**src/rtl/fifo_loop_pkg.sv**
```systemverilog
// Shared types and the expected-sequence step rule for the FIFO loop reader.
// Optional capture outputs are enabled with FIFO_LOOP_READER_CAPTURE_EN.
package fifo_loop_pkg;

  typedef enum logic [1:0] {
    IDLE = 2'd0,
    RUN  = 2'd1,
    DONE = 2'd2
  } state_t;

  // Working width of next_expected; callers truncate the result to FIFO_WIDTH,
  // which gives the modulo-2^FIFO_WIDTH wrap (supports FIFO_WIDTH up to 64).
  localparam int EXP_MAX_W = 64;

  // Step the expected word: +1, or +(loop_idx+1) in add mode.
  function automatic logic [EXP_MAX_W-1:0] next_expected(
    input logic [EXP_MAX_W-1:0] cur_exp,
    input logic [EXP_MAX_W-1:0] loop_idx,
    input logic                 add_mode
  );
    logic [EXP_MAX_W-1:0] step;
    step = add_mode ? (loop_idx + EXP_MAX_W'(1)) : EXP_MAX_W'(1);
    return cur_exp + step;
  endfunction

endpackage

```
**src/rtl/fifo_loop_expgen.sv**
```systemverilog
// Expected-sequence generator: owns word_idx, loop_idx and the expected word.
// With FIFO_LOOP_READER_CAPTURE_EN it also exports the global word index.
module fifo_loop_expgen
  import fifo_loop_pkg::*;
#(
  parameter int FIFO_DEPTH = 4,
  parameter int FIFO_WIDTH = 8,
  parameter int NUM_LOOPS  = 3,
  parameter int ADD_MODE   = 0,
  localparam int WIDX_W    = $clog2(FIFO_DEPTH),
  localparam int LIDX_W    = (NUM_LOOPS > 1) ? $clog2(NUM_LOOPS) : 1
) (
  input  logic                  clk,
  input  logic                  rstn,
  input  logic                  advance,
  input  logic                  clear,
  output logic [FIFO_WIDTH-1:0] expected,
`ifdef FIFO_LOOP_READER_CAPTURE_EN
  output logic [$clog2(FIFO_DEPTH*NUM_LOOPS)-1:0] word_gidx,
`endif
  output logic                  last_word
);

  logic [WIDX_W-1:0]     word_idx_q, word_idx_d;
  logic [LIDX_W-1:0]     loop_idx_q, loop_idx_d;
  logic [FIFO_WIDTH-1:0] expected_q, expected_d;
  logic                  word_wrap;

  assign word_wrap = (word_idx_q == WIDX_W'(FIFO_DEPTH - 1));
  assign last_word = word_wrap && (loop_idx_q == LIDX_W'(NUM_LOOPS - 1));
  assign expected  = expected_q;

`ifdef FIFO_LOOP_READER_CAPTURE_EN
  localparam int GIDX_W = $clog2(FIFO_DEPTH*NUM_LOOPS);
  // FIFO_DEPTH is a power of two, so loop:word concatenation is the global index.
  assign word_gidx = GIDX_W'({loop_idx_q, word_idx_q});
`endif

  // Next-state of counters and expected word; the step uses the pre-update loop_idx.
  always_comb begin
    word_idx_d = word_idx_q;
    loop_idx_d = loop_idx_q;
    expected_d = expected_q;
    if (clear) begin
      word_idx_d = '0;
      loop_idx_d = '0;
      expected_d = '0;
    end else if (advance) begin
      expected_d = FIFO_WIDTH'(next_expected(EXP_MAX_W'(expected_q),
                                             EXP_MAX_W'(loop_idx_q),
                                             ADD_MODE != 0));
      if (word_wrap) begin
        word_idx_d = '0;
        loop_idx_d = loop_idx_q + LIDX_W'(1);
      end else begin
        word_idx_d = word_idx_q + WIDX_W'(1);
      end
    end
  end

  // Counter and expected-word registers.
  always_ff @(posedge clk or negedge rstn) begin
    if (!rstn) begin
      word_idx_q <= '0;
      loop_idx_q <= '0;
      expected_q <= '0;
    end else begin
      word_idx_q <= word_idx_d;
      loop_idx_q <= loop_idx_d;
      expected_q <= expected_d;
    end
  end

endmodule

```
**src/rtl/fifo_loop_reader.sv**
```systemverilog
// FIFO loop reader: pops FIFO_DEPTH*NUM_LOOPS words per run and counts mismatches
// against a generated sequence. Define FIFO_LOOP_READER_CAPTURE_EN to add the
// first-mismatch capture outputs.
module fifo_loop_reader
  import fifo_loop_pkg::*;
#(
  parameter int FIFO_DEPTH = 4,
  parameter int FIFO_WIDTH = 8,
  parameter int NUM_LOOPS  = 3,
  parameter int ADD_MODE   = 0,
  localparam int CNT_W     = $clog2(FIFO_DEPTH*NUM_LOOPS + 1)
) (
  input  logic                  clk,
  input  logic                  rstn,
  input  logic                  start,
  input  logic                  stall,
  input  logic                  empty,
  input  logic [FIFO_WIDTH-1:0] pop_data,
  output logic                  pop,
  output logic                  busy,
  output logic                  done,
  output logic                  err,
`ifdef FIFO_LOOP_READER_CAPTURE_EN
  output logic [FIFO_WIDTH-1:0] first_err_data,
  output logic [FIFO_WIDTH-1:0] first_err_exp,
  output logic [$clog2(FIFO_DEPTH*NUM_LOOPS)-1:0] first_err_idx,
`endif
  output logic [CNT_W-1:0]      err_cnt
);

  state_t                state_q, state_d;
  logic                  busy_q, busy_d;
  logic                  done_q, done_d;
  logic                  err_q, err_d;
  logic [CNT_W-1:0]      err_cnt_q, err_cnt_d;
  logic [FIFO_WIDTH-1:0] expected;
  logic                  last_word;
  logic                  start_ok;
  logic                  mismatch;

`ifdef FIFO_LOOP_READER_CAPTURE_EN
  localparam int GIDX_W = $clog2(FIFO_DEPTH*NUM_LOOPS);
  logic [FIFO_WIDTH-1:0] fe_data_q, fe_data_d;
  logic [FIFO_WIDTH-1:0] fe_exp_q, fe_exp_d;
  logic [GIDX_W-1:0]     fe_idx_q, fe_idx_d;
  logic [GIDX_W-1:0]     word_gidx;
`endif

  // Pop never looks at pop_data, so the FIFO handshake has no data-dependent path.
  assign pop      = (state_q == RUN) && !empty && !stall;
  assign start_ok = start && (state_q != RUN);
  assign mismatch = pop && (pop_data != expected);

  fifo_loop_expgen #(
    .FIFO_DEPTH (FIFO_DEPTH),
    .FIFO_WIDTH (FIFO_WIDTH),
    .NUM_LOOPS  (NUM_LOOPS),
    .ADD_MODE   (ADD_MODE)
  ) u_expgen (
    .clk       (clk),
    .rstn      (rstn),
    .advance   (pop),
    .clear     (start_ok),
    .expected  (expected),
`ifdef FIFO_LOOP_READER_CAPTURE_EN
    .word_gidx (word_gidx),
`endif
    .last_word (last_word)
  );

  // FSM transitions, status flags and error accounting for the next cycle.
  always_comb begin
    state_d   = state_q;
    err_d     = err_q;
    err_cnt_d = err_cnt_q;
    case (state_q)
      IDLE, DONE: if (start) state_d = RUN;
      RUN:        if (pop && last_word) state_d = DONE;
      default:    state_d = IDLE;
    endcase
    busy_d = (state_d == RUN);
    done_d = (state_d == DONE);
    if (start_ok) begin
      err_d     = 1'b0;
      err_cnt_d = '0;
    end else if (mismatch) begin
      err_d = 1'b1;
      if (err_cnt_q != '1) err_cnt_d = err_cnt_q + CNT_W'(1);
    end
`ifdef FIFO_LOOP_READER_CAPTURE_EN
    fe_data_d = fe_data_q;
    fe_exp_d  = fe_exp_q;
    fe_idx_d  = fe_idx_q;
    if (start_ok) begin
      fe_data_d = '0;
      fe_exp_d  = '0;
      fe_idx_d  = '0;
    end else if (mismatch && !err_q) begin
      fe_data_d = pop_data;
      fe_exp_d  = expected;
      fe_idx_d  = word_gidx;
    end
`endif
  end

  // State and registered outputs.
  always_ff @(posedge clk or negedge rstn) begin
    if (!rstn) begin
      state_q   <= IDLE;
      busy_q    <= 1'b0;
      done_q    <= 1'b0;
      err_q     <= 1'b0;
      err_cnt_q <= '0;
`ifdef FIFO_LOOP_READER_CAPTURE_EN
      fe_data_q <= '0;
      fe_exp_q  <= '0;
      fe_idx_q  <= '0;
`endif
    end else begin
      state_q   <= state_d;
      busy_q    <= busy_d;
      done_q    <= done_d;
      err_q     <= err_d;
      err_cnt_q <= err_cnt_d;
`ifdef FIFO_LOOP_READER_CAPTURE_EN
      fe_data_q <= fe_data_d;
      fe_exp_q  <= fe_exp_d;
      fe_idx_q  <= fe_idx_d;
`endif
    end
  end

  assign busy    = busy_q;
  assign done    = done_q;
  assign err     = err_q;
  assign err_cnt = err_cnt_q;
`ifdef FIFO_LOOP_READER_CAPTURE_EN
  assign first_err_data = fe_data_q;
  assign first_err_exp  = fe_exp_q;
  assign first_err_idx  = fe_idx_q;
`endif

endmodule

```
**config.mk**
```make
export PLATFORM = asap7
export DESIGN_NAME = fifo_loop_reader
export DESIGN_NICKNAME = d
export VERILOG_FILES = /design/src/rtl/fifo_loop_pkg.sv /design/src/rtl/fifo_loop_expgen.sv /design/src/rtl/fifo_loop_reader.sv
export SDC_FILE = /design/constraint.sdc
export NUM_CORES = 1
export LEC_CHECK = 0
export BUFFER_PORTS_ARGS = -buffer_cell BUFx2_ASAP7_75t_R
export CORE_ASPECT_RATIO = 0.6
export CORE_UTILIZATION = 55
export CORNER = TC
export CTS_CLUSTER_DIAMETER = 30
export DETAILED_ROUTE_END_ITERATION = 8
export GPL_ROUTABILITY_DRIVEN = 0
export GPL_TIMING_DRIVEN = 0
export PLACE_DENSITY = 0.78
export SLEW_MARGIN = 20
export SYNTH_ARGS = -nofsm -noshare
export SYNTH_HDL_FRONTEND = slang
export SYNTH_SLANG_ARGS = --single-unit
```
**constraint.sdc**
```tcl
# times in ps, capacitances in fF
create_clock -name clk -period 360 [get_ports clk]
set_clock_uncertainty 20 [all_clocks]
set_input_delay 36 -clock clk [delete_from_list [all_inputs] [get_ports clk]]
set_output_delay 36 -clock clk [all_outputs]
set_load 5 [all_outputs]
```
# [Yosys cells after proc, flatten, opt, wreduce, memory -nomap -nowiden]
# Index checks and enable logic that the tools add are counted.
[classes] reduce_logical=16 eq_ne=9 add_sub_neg=4 n_mux=16
[ops] op="$mux 2" count=8
[ops] op="$mux 8" count=2
[ops] op="$mux 4" count=3
[ops] op="$add 8x1->8 const B" count=1
[ops] op="$eq 2x2->1 const B" count=4
[ops] op="$ne 8x8->1" count=1
[ops] op="$reduce_bool 2->1" count=4
[ops] op="$logic_and 1x1->1" count=6
[ops] op="$add 2x1->2 const B" count=2
[ops] op="$add 4x1->4 const B" count=1
[ops] op="$eq 2x1->1 const B" count=2
[ops] op="$ne 4x4->1 const B" count=1
[ops] op="$pmux 2 s2" count=1
[ops] op="$reduce_and 2->1" count=2
[ops] op="$logic_not 1->1" count=2
[ops] op="$logic_not 2->1" count=1
[ops] op="$mux 1" count=2
[ops] op="$ne 2x1->1 const B" count=1
[ops] op="$reduce_or 2->1" count=1
[totals] wordCells=53 regBits=21 output_inout_bits=8 inputBits=13

# [Depth between registers and ports, before layout]
# Gate-level depths: netlist (run 1).
[logic_depth] ltp_word=7 depth_mapped=6 mapped_depth_nobuf=5

# [Modules after synthesis]
# A second synthesis (run 1) with hierarchy kept.
[unflattened] cells_unflattened=109 area_unflattened_um2=15.921
[modules_own_cells] module="fifo_loop_expgen" cells_each=60 seq_area_each_um2=4.549 instances=1 area_per_inst_um2=8.908
[modules_own_cells] module="fifo_loop_reader" cells_each=49 seq_area_each_um2=2.654 instances=1 area_per_inst_um2=7.013

# [Least setup slack after synthesis (run 1)]
# Ideal clock, no wire load.
[synth_timing] path_kind="reg2reg" startpoint="reg u_expgen.expected_q[2] (netlist: u_expgen.expected[2])" endpoint="reg u_expgen.expected_q[6] (netlist: u_expgen.expected[6])" arrival_ps=225.8 path_slack_ps=88.6 period_less_slack_ps=271.4 path_stages_with_launch=6 setup_time_ps=25.6 n_path_buf=1 t_required_ps=314.4 path_cell_list="DFFASRHQNx1 > OR4x1 > OR4x1 > BUFx6f > OR3x1 > AOI21x1"
[synth_via] elab_chain_len=3
[synth_lines] element="start: declaration" line="fifo_loop_expgen.sv:26" rtl="logic [FIFO_WIDTH-1:0] expected_q, expected_d;"
[synth_lines] element="start signal: assignment" line="fifo_loop_expgen.sv:70" rtl="expected_q <= expected_d;"
[synth_lines] element="$add 8x1->8" line="fifo_loop_pkg.sv:23" rtl="return cur_exp + step;"
[synth_lines] element="$mux 8" line="fifo_loop_expgen.sv:48" rtl="end else if (advance) begin"
[synth_lines] element="$mux 8" line="fifo_loop_expgen.sv:44" rtl="if (clear) begin"
# Every way passes these cells. The select of a mux whose other input is x is not followed.
# A chain may end at the register's enable or synchronous reset.

==> metrics.md, run 1 <==
| Metric | Value |
|---|---|
| Clock Path Buffers | `2` |
| Tightest Pin Transition | `84.2 ps` |
| Mapped Area | `17.8 µm²` |
| Total number of vias | `1266` |
| Ports | `21` |
| Max frequency | `3180 MHz` |
| Unique masters post-synth | `32` |
| Gr busiest metal | `M2` |
| Detailed-route DRC error count | `0` |
| Clk sinks | `19` |
| Post-detail-place hpwl | `256 µm` |
| Commonest non-fill, non-tap cells in the layout | `BUFx2 (28), DFFASRHQNx1 (19), TIEHIx1 (19), INVx1 (11)` |
| Final period util | `0.874` |
| GR Layer Usage M4 | `0.0224` |
| Slew Viols, Final | `0` |
| Vias in the first global route | `1250` |
| Crit path kind | `reg -> out` |
| Clk root buf | `BUFx2` |
| Mapped Cells | `117` |
| FF-to-FF path depth | `5` |
| Total GRT Usage | `0.0714` |
| Number of buffers added on ports | `20` |
| Drt first pass iters | `3` |
| TNS Setup | `0 ps` |
| Synthesized area per cell | `0.152 µm²` |
| Yosys warnings | `1` |
| Final setup fails | `0` |
| WL final | `328 µm` |
| Nature of the critical path endpoint | `output port` |
| Die Footprint | `59.9 µm²` |
| Post-CTS Resized | `0` |
| DR WL M4 | `24 µm` |
| Setup bufs post-CTS | `0` |
| Nets | `176` |
| Pwr dens | `13500 nW/µm²` |
| Die height | `6.41 µm` |
| Worst vdd ir | `3.02 mV` |
| Pin count of the biggest net entering global routing | `20` |
| Worst EP required | `304 ps` |
| CP Max Fanout | `7` |
| Fraction of layout cells with a size suffix above 1 | `0.451` |
| Flop-to-flop setup slack | `78 ps` |
| RR Startpoint | `u_expgen.expected[2]` |
| Remaining antenna violation count | `0` |
| Critical path origin | `done` |
| Seq cells post-synth | `19` |
| Row cnt | `16` |
| Hold crit path type | `in -> async` |
| Core area | `31.5 µm²` |
| Lkg Pwr | `14.8 nW` |
| M2 wire length | `126 µm` |
| Clock-pin slew on the worst setup and hold paths | `36 ps` |
| Final std cells w/o fill | `194` |
| Chip Width | `9.35 µm` |
| Via density | `6.53` |
| Layout area overhead | `20.8%` |
| H-tree depth | `1` |
| Num CTS Buffers | `3` |
| Global-route wire length before repair | `548 µm` |
| Placed cell count | `187` |
| Starting Density | `0.566` |
| Worst skew pair latency | `48 ps` |
| Hold Vio Cnt, Final | `0` |
| Most common cell after layout, fill and taps aside | `BUFx2` |
| CP arrival | `259 ps` |
| # fillers | `159` |
| Hold Buf Count CTS | `3` |
| CTS tree | `built` |
| Sequential-to-total area share from yosys stat | `0.404` |
| Grt total ovfl | `0` |
| Slew margin rel. | `0.737` |
| Outcome | `finished, final reports clean` |
| GRT M2 Usage | `0.156` |
| Max cap viols | `0` |
| GR Layer Usage M3 | `0.140` |
| M3 WL | `154 µm` |
| Avg WL per Cell | `1.69 µm` |
| 1st-iter DRT viols | `26` |
| Tmin final | `315 ps` |
| Inserted Diodes | `0` |
| Startpoint Class | `flop` |
| Unrepaired setup endpoints after global routing | `no` |
| Worst r2r dst | `u_expgen.expected[4]` |
| Overall power | `0.000290 W` |
==> synthesized netlist by cell type, drive strengths merged <==
cell type	instances	area, µm²
AND4	2	0.204
AND2	6	0.525
BUF	5	0.525
AND3	6	0.539
AO22	1	0.131
DFFASRHQN	19	7.20
OA33	1	0.146
NAND2	1	0.0875
AND5	1	0.117
OR5	2	0.248
INV	13	0.598
OA211	5	0.583
OA21	2	0.204
NOR2	4	0.350
OR3	6	0.525
AO21	3	0.277
AOI221	1	0.204
AO32	1	0.117
OAI21	8	0.933
XOR2	10	1.60
XNOR2	10	1.60
OR2	1	0.0875
OR4	6	0.612
TIEHI	1	0.0437
AO211	1	0.233
AOI21	1	0.117
==> registers in the layout, summed over array words and instances (netlist names) <==
register             count
u_expgen.expected        8
err_cnt                  4
u_expgen.loop_idx_q      2
u_expgen.word_idx_q      2
busy                     1
done                     1
err                      1
==> logic make-up after synthesis <==
group | synth area share
simple gates | 0.185
buf+inv | 0.0630
compound gates | 0.165
other cells | 0.00245
xor+xnor | 0.180
flops | 0.404
==> worst max-delay path, stage by stage, from the launching register on <==
cell and delay [ps]:
DFFASRHQNx1 76, INVx2 24, OR3x1 52, INVx2 25, BUFx2 33
==> metal layers <==
layer / part of all wire / vias up
M4: 0.073 / 19
M2: 0.38 / 694
M6: 0 / 0
M3: 0.47 / 76
M5: 0.067 / 0
M7: 0 / -
M1: - / 477
==> worst max path at each step <==
stage | endpoint | cells past startpoint
final | pop | 4
after detailed placement | u_expgen.expected[6] | 5
after CTS | pop | 4
after floorplan | u_expgen.expected[6] | 5
after global routing | pop | 4
after global placement | u_expgen.expected[6] | 5
==> final cells by class <==
type	instances	area [µm²]	area share
clock buffers	3	0.219	0.0102
well taps	32	0.933	0.0434
inverters	13	0.598	0.0278
plain buffers	5	0.525	0.0244
multi-input cells	79	9.45	0.439
tie cells	19	0.831	0.0386
clock inverters	1	0.0875	0.00407
repair buffers	23	1.68	0.0779
flip-flops and latches	19	7.20	0.335
==> per-stage QoR <==
stage	utilization	area [µm²]	worst slack, ps	hold slack, ps
6_report	0.683	21.5	45.4	2.85
5_1_grt	0.683	21.5	36.3	3.68
4_1_cts	0.683	21.5	45.9	2.94
3_5_place_dp	0.667	21.0	78.5	30.8
3_3_place_gp	0.667	21.0	81.1	30.7
2_1_floorplan	-	18.6	88.6	-5.16
==> where the power goes <==
part | switching, W | internal, W | leakage [nW]
clock | 0.0000210 | 0.0000100 | 0.307
sequential | 0.0000276 | 0.0000862 | 3.14
combinational | 0.0000680 | 0.0000776 | 11.3
(Power assumes the default switching activity.)
==> inputs of run 2 (changes only) <==
Settings changed: BUFFER_PORTS_ARGS -buffer_cell BUFx2_ASAP7_75t_R to -buffer_cell BUFx3_ASAP7_75t_R, CORE_UTILIZATION 55 to 56, PLACE_DENSITY 0.78 to 0.79.
==> run 2 against run 1 <==
  * Count of clock-buffer cells in the layout is 1 higher
  * Clock power rose by 29%
  * Cell area rose by 1.6%
  * Highest routed layer unchanged
==> metrics.md, run 2 (synthesis gave the netlist of run 1 again) <==
| Metric | Value |
|---|---|
| Worst vdd ir | `3.20 mV (+5.8%)` |
| Post-CTS Resized | `0 (unchanged)` |
| Outcome | `finished, final reports clean` |
| Global-route wire length before repair | `561 µm (+2.4%)` |
| M2 wire length | `116 µm (-7.9%)` |
| Total GRT Usage | `0.0743 (+0.00287)` |
| Inserted Diodes | `0 (unchanged)` |
| Tightest Pin Transition | `83.5 ps (-0.762 ps)` |
| Crit-path leading delay family | `buffers and inverters` |
| Drt first pass iters | `5 (+2)` |
| Max incr delay on CP | `76 ps (about the same)` |
| Unrepaired setup endpoints after global routing | `no` |
| Grt total ovfl | `0 (unchanged)` |
| Detailed-route DRC error count | `0 (unchanged)` |
| Nature of the critical path endpoint | `output port` |
| Slew Viols, Final | `0 (unchanged)` |
| # fillers | `133 (-16%)` |
| Core area | `29.3 µm² (-6.9%)` |
| H-tree depth | `1 (unchanged)` |
| Nets | `176 (unchanged)` |
| Overall power | `0.000304 W (+4.8%)` |
| Flop-to-flop setup slack | `76 ps (-2 ps)` |
| Total number of vias | `1282 (+1.3%)` |
| CP Max Fanout | `7 (unchanged)` |
| Fraction of layout cells with a size suffix above 1 | `0.451 (unchanged)` |
| Worst skew pair latency | `46 ps (-2 ps)` |
| Critical path cell sequence | `INVx2, OR3x1, INVx2, BUFx3` |
| Remaining antenna violation count | `0 (unchanged)` |
| Worst r2r dst | `u_expgen.expected[6]` |
| Lkg Pwr | `15.7 nW (+6.6%)` |
| Slew margin rel. | `0.739 (+0.00238)` |
| Chip Width | `9.28 µm (-0.71%)` |
| Final setup fails | `0 (unchanged)` |
| CP max-delay cell | `DFFASRHQNx1` |
| Tmin final | `310 ps (-4.44 ps)` |
| Row cnt | `15 (-1)` |
| Commonest non-fill, non-tap cells in the layout | `BUFx3 (21), DFFASRHQNx1 (19), TIEHIx1 (19), INVx1 (11)` |
| Die Footprint | `59.1 µm² (-1.3%)` |
| CTS tree | `built` |
| Worst EP required | `304 ps (about the same)` |
| 1st-iter DRT viols | `38 (+46%)` |
| M3 WL | `165 µm (+7.1%)` |
| Clock-pin slew on the worst setup and hold paths | `33 ps (-3 ps)` |
| Finished Cell Area | `21.9 µm² (+1.6%)` |
| Crit path kind | `reg -> out` |
| RR Startpoint | `u_expgen.expected[2]` |
| Ports | `21 (unchanged)` |
| Pin count of the biggest net entering global routing | `20 (unchanged)` |
| Starting Density | `0.608 (+0.0422)` |
| Max cap viols | `0 (unchanged)` |
| Placed cell count | `185 (-1.1%)` |
| TNS Setup | `0 ps (unchanged)` |
| Hold Vio Cnt, Final | `0 (unchanged)` |
| FF-to-FF path depth | `5 (unchanged)` |
| Clock Path Buffers | `2 (unchanged)` |
| Layout area overhead | `22.7%` |
| Max frequency | `3220 MHz (+1.4%)` |
| Max FFs per register | `8 (unchanged)` |
| Clk root buf | `BUFx2` |
| Final period util | `0.862 (-0.0123)` |
| Pwr dens | `13900 nW/µm² (+3.1%)` |
| CP arrival | `254 ps (-4 ps)` |
| Final std cells w/o fill | `192 (-1.0%)` |
| Placement Cell Area | `21.2 µm² (+1.1%)` |
| DR WL M4 | `35 µm (+46%)` |
| Most common cell after layout, fill and taps aside | `BUFx3` |
| Startpoint Class | `flop` |
| WL final | `342 µm (+4.3%)` |
| Via density | `6.68 (+2.3%)` |
| Number of buffers added on ports | `20 (unchanged)` |
| WP buf/inv | `3 (unchanged)` |
| Vias in the first global route | `1258 (+0.64%)` |
| Critical path's most frequent cell | `INVx2` |
| Hold crit path type | `in -> async` |
| Avg WL per Cell | `1.78 µm (+5.4%)` |
| Clk sinks | `19 (unchanged)` |
| Die height | `6.37 µm (-0.61%)` |
| Post-detail-place hpwl | `271 µm (+6.1%)` |
| Num CTS Buffers | `3 (unchanged)` |
-- run 2: changes by cell type in the layout (fill, tap and decap cells not counted) --
| cell | delta |
|---|---|
| INVx4 | -1 |
| BUFx10 | +1 |
| BUFx3 | +20 |
| BUFx2 | -20 |
-- run 2: worst max-delay path by stage --
stage,endpoint,cells after the start,startpoint
finish,pop,4,done
CTS,pop,4,done
global placement,u_expgen.expected[6],5,u_expgen.expected[2]
global route,pop,4,done
floorplan,u_expgen.expected[6],5,u_expgen.expected[2]
detailed placement,u_expgen.expected[6],5,u_expgen.expected[2]
-- run 2: report_power, final --
part	total [W]	switching, W	leakage [nW]	internal (W)
clock network	0.0000399	0.0000196	0.512	0.0000202
logic	0.000150	0.0000684	12.1	0.0000820
registers	0.000114	0.0000279	3.14	0.0000863
total	0.000304	0.000116	15.7	0.000188
-- run 2: layout make-up --
class	count	area [µm²]	area share
tie cells	19	0.831	0.0380
well taps	30	0.875	0.0400
multi-input cells	79	9.45	0.432
repair buffers	23	1.97	0.0900
clock buffers	4	0.423	0.0193
inverters	13	0.598	0.0273
plain buffers	5	0.525	0.0240
flip-flops and latches	19	7.20	0.329
-- run 2: repair_timing --
| action | CTS | global route |
|---|---|---|
| setup buffers | 0 | 0 |
| endpoints found under the hold margin | 21 | 0 |
| hold buffers | 3 | 0 |
-- run 2: routing by layer --
metal	vias up	track usage	part of all wire
M6	0	0	0
M3	89	0.146	0.48
M5	0	0.0323	0.070
M4	25	0.0233	0.10
M7	-	0	0
M2	691	0.163	0.34
M1	477	-	-
-- run 2: stage by stage --
stage	hold WS, ps	setup WS (ps)	util
after floorplan	-5.16	88.6	-
after global placement	21.6	81.0	0.724
after detailed placement	21.9	75.8	0.724
after CTS	3.25	50.6	0.746
after global routing	2.07	42.1	0.746
final	2.37	49.8	0.746
-- run 2: worst reg2reg max path, stage delays in order, from the launching register on --
cell         delay (ps)
DFFASRHQNx1          88
OR4x1                46
OR4x1                42
BUFx6f               24
OR3x1                36
AOI21x1              14
==> inputs of run 3 (changes only) <==
Settings changed: BUFFER_PORTS_ARGS -buffer_cell BUFx3_ASAP7_75t_R to unset, CAP_MARGIN set to 30, DONT_BUFFER_PORTS set to 1, PLACE_DENSITY 0.79 to 0.73, SETUP_SLACK_MARGIN set to 30.0.
==> run 3 against run 2 <==
  * Wire length fell by 8.5%
  * Sequential share of layout area rose by 2.6 points
  * Die area did not move
==> metrics.md, run 3 (synthesis gave the netlist of run 1 again) <==
| Metric | Value |
|---|---|
| Tightest Pin Transition | `81.5 ps (-1.96 ps)` |
| Max cap viols | `0 (unchanged)` |
| Row cnt | `15 (unchanged)` |
| Tmin final | `303 ps (-7.49 ps)` |
| Final std cells w/o fill | `176 (-8.3%)` |
| Hold Buf Count CTS | `6 (+3)` |
| Area of the multi-input gates | `9.45 µm² (unchanged)` |
| CTS tree | `built` |
| Post-CTS Resized | `0 (unchanged)` |
| Total number of vias | `1196 (-6.7%)` |
| Via density | `6.80 (+1.8%)` |
| Clock Path Buffers | `2 (unchanged)` |
| Hold Vio Cnt, Final | `0 (unchanged)` |
| TNS Setup | `0 ps (unchanged)` |
| Startpoint Class | `flop` |
| Commonest non-fill, non-tap cells in the layout | `DFFASRHQNx1 (19), TIEHIx1 (19), BUFx2 (12), INVx1 (11)` |
| Slew margin rel. | `0.745 (+0.00613)` |
| Nature of the critical path endpoint | `output port` |
| WL final | `313 µm (-8.5%)` |
| Pwr dens | `13600 nW/µm² (-2.0%)` |
| Fin util | `0.693 (-0.0537)` |
| Pin count of the biggest net entering global routing | `20 (unchanged)` |
| Drt first pass iters | `2 (-3)` |
| CP Max Fanout | `7 (unchanged)` |
| H-tree depth | `1 (unchanged)` |
| Overall power | `0.000277 W (-9.0%)` |
| Grt total ovfl | `0 (unchanged)` |
| Starting Density | `0.608 (unchanged)` |
| Worst vdd ir | `2.47 mV (-23%)` |
| Ports | `21 (unchanged)` |
| Clock-pin slew on the worst setup and hold paths | `36 ps (+3 ps)` |
| CP arrival | `247 ps (-7 ps)` |
| Die Footprint | `59.1 µm² (unchanged)` |
| Max frequency | `3300 MHz (+2.5%)` |
| Chip Width | `9.28 µm (unchanged)` |
| Register area | `7.20 µm² (unchanged)` |
| Die height | `6.37 µm (unchanged)` |
| Finished Cell Area | `20.3 µm² (-7.2%)` |
| Global-route wire length before repair | `514 µm (-8.4%)` |
| Max FFs per register | `8 (unchanged)` |
| Crit path kind | `reg -> out` |
| Slew Viols, Final | `0 (unchanged)` |
| Outcome | `finished, final reports clean` |
| Clk sinks | `19 (unchanged)` |
| 1st-iter DRT viols | `24 (-37%)` |
| Nets | `160 (-9.1%)` |
| Setup bufs post-CTS | `0 (unchanged)` |
| Number of buffers added on ports | `0 (-100%)` |
| Worst EP required | `304 ps (about the same)` |
| Core area | `29.3 µm² (unchanged)` |
| Num CTS Buffers | `3 (unchanged)` |
| Final period util | `0.841 (-0.0208)` |
| Vias in the first global route | `1094 (-13%)` |
| Fraction of layout cells with a size suffix above 1 | `0.390 (-0.0602)` |
| # fillers | `143 (+7.5%)` |
| Avg WL per Cell | `1.78 µm (-0.16%)` |
| Worst skew pair latency | `48 ps (+2 ps)` |
| Total GRT Usage | `0.0686 (-0.00566)` |
| Remaining antenna violation count | `0 (unchanged)` |
| CP max-delay cell | `DFFASRHQNx1` |
| Clk root buf | `BUFx2` |
| Critical path's most frequent cell | `INVx2` |
| Detailed-route DRC error count | `0 (unchanged)` |
| Layout area overhead | `13.9%` |
| Final setup fails | `0 (unchanged)` |
| Unrepaired setup endpoints after global routing | `no` |
| Lkg Pwr | `13.6 nW (-14%)` |
| Critical path cell sequence | `INVx2, OR3x1, INVx2` |
| Post-detail-place hpwl | `240 µm (-11%)` |
| Placement Cell Area | `19.5 µm² (-8.2%)` |
| Placed cell count | `165 (-11%)` |
| Hold crit path type | `in -> reg` |
| Inserted Diodes | `0 (unchanged)` |
| Max incr delay on CP | `76 ps (about the same)` |
## run 3: power by group
group	internal, W	switching (W)
clock network	0.0000100	0.0000213
registers	0.0000862	0.0000265
logic	0.0000688	0.0000640
total	0.000165	0.000112
## run 3: final cells by class
class	count	area share
Multi-Input combinational cell	79	0.466
Sequential cell	19	0.355
Tap cell	30	0.0431
Tie cell	19	0.0409
Inverter	13	0.0295
Buffer	5	0.0259
Timing Repair Buffer	7	0.0251
Clock buffer	3	0.0108
Clock inverter	1	0.00431
## run 3: metrics by stage
stage	worst slack [ps]	hold WS [ps]
after global routing	44.2	4.12
after CTS	55.7	2.52
final	57.3	7.14
after floorplan	88.6	-5.16
after detailed placement	70.9	-4.87
after global placement	73.0	-4.80
## run 3: path summary, 6_finish.rpt
kind,start,end,slack (ps),cells after the start
min,start,busy,7,3
min reg2reg,u_expgen.word_idx_q[1],u_expgen.word_idx_q[1],47,2
max reg2reg,done,err_cnt[0],66,5
min in group asynchronous,rstn,u_expgen.expected[3],17,4
max,done,pop,57,3
max in group asynchronous,rstn,err_cnt[0],277,4
## run 3: layer usage
| metal | vias to the layer above | track usage | part of all wire | wire, µm |
|---|---|---|---|---|
| M7 | - | 0 | 0 | 0 |
| M2 | 649 | 0.157 | 0.38 | 118 |
| M4 | 21 | 0.0295 | 0.099 | 31 |
| M3 | 81 | 0.123 | 0.44 | 138 |
| M1 | 445 | - | - | - |
| M5 | 0 | 0.0301 | 0.077 | 24 |
| M6 | 0 | 0 | 0 | 0 |
## run 3: worst max-delay path, delay by kind of cell, from the launching register on
kind,cells,cell delay (ps)
flops,1,76
buf+inv,2,66
simple gates,1,54
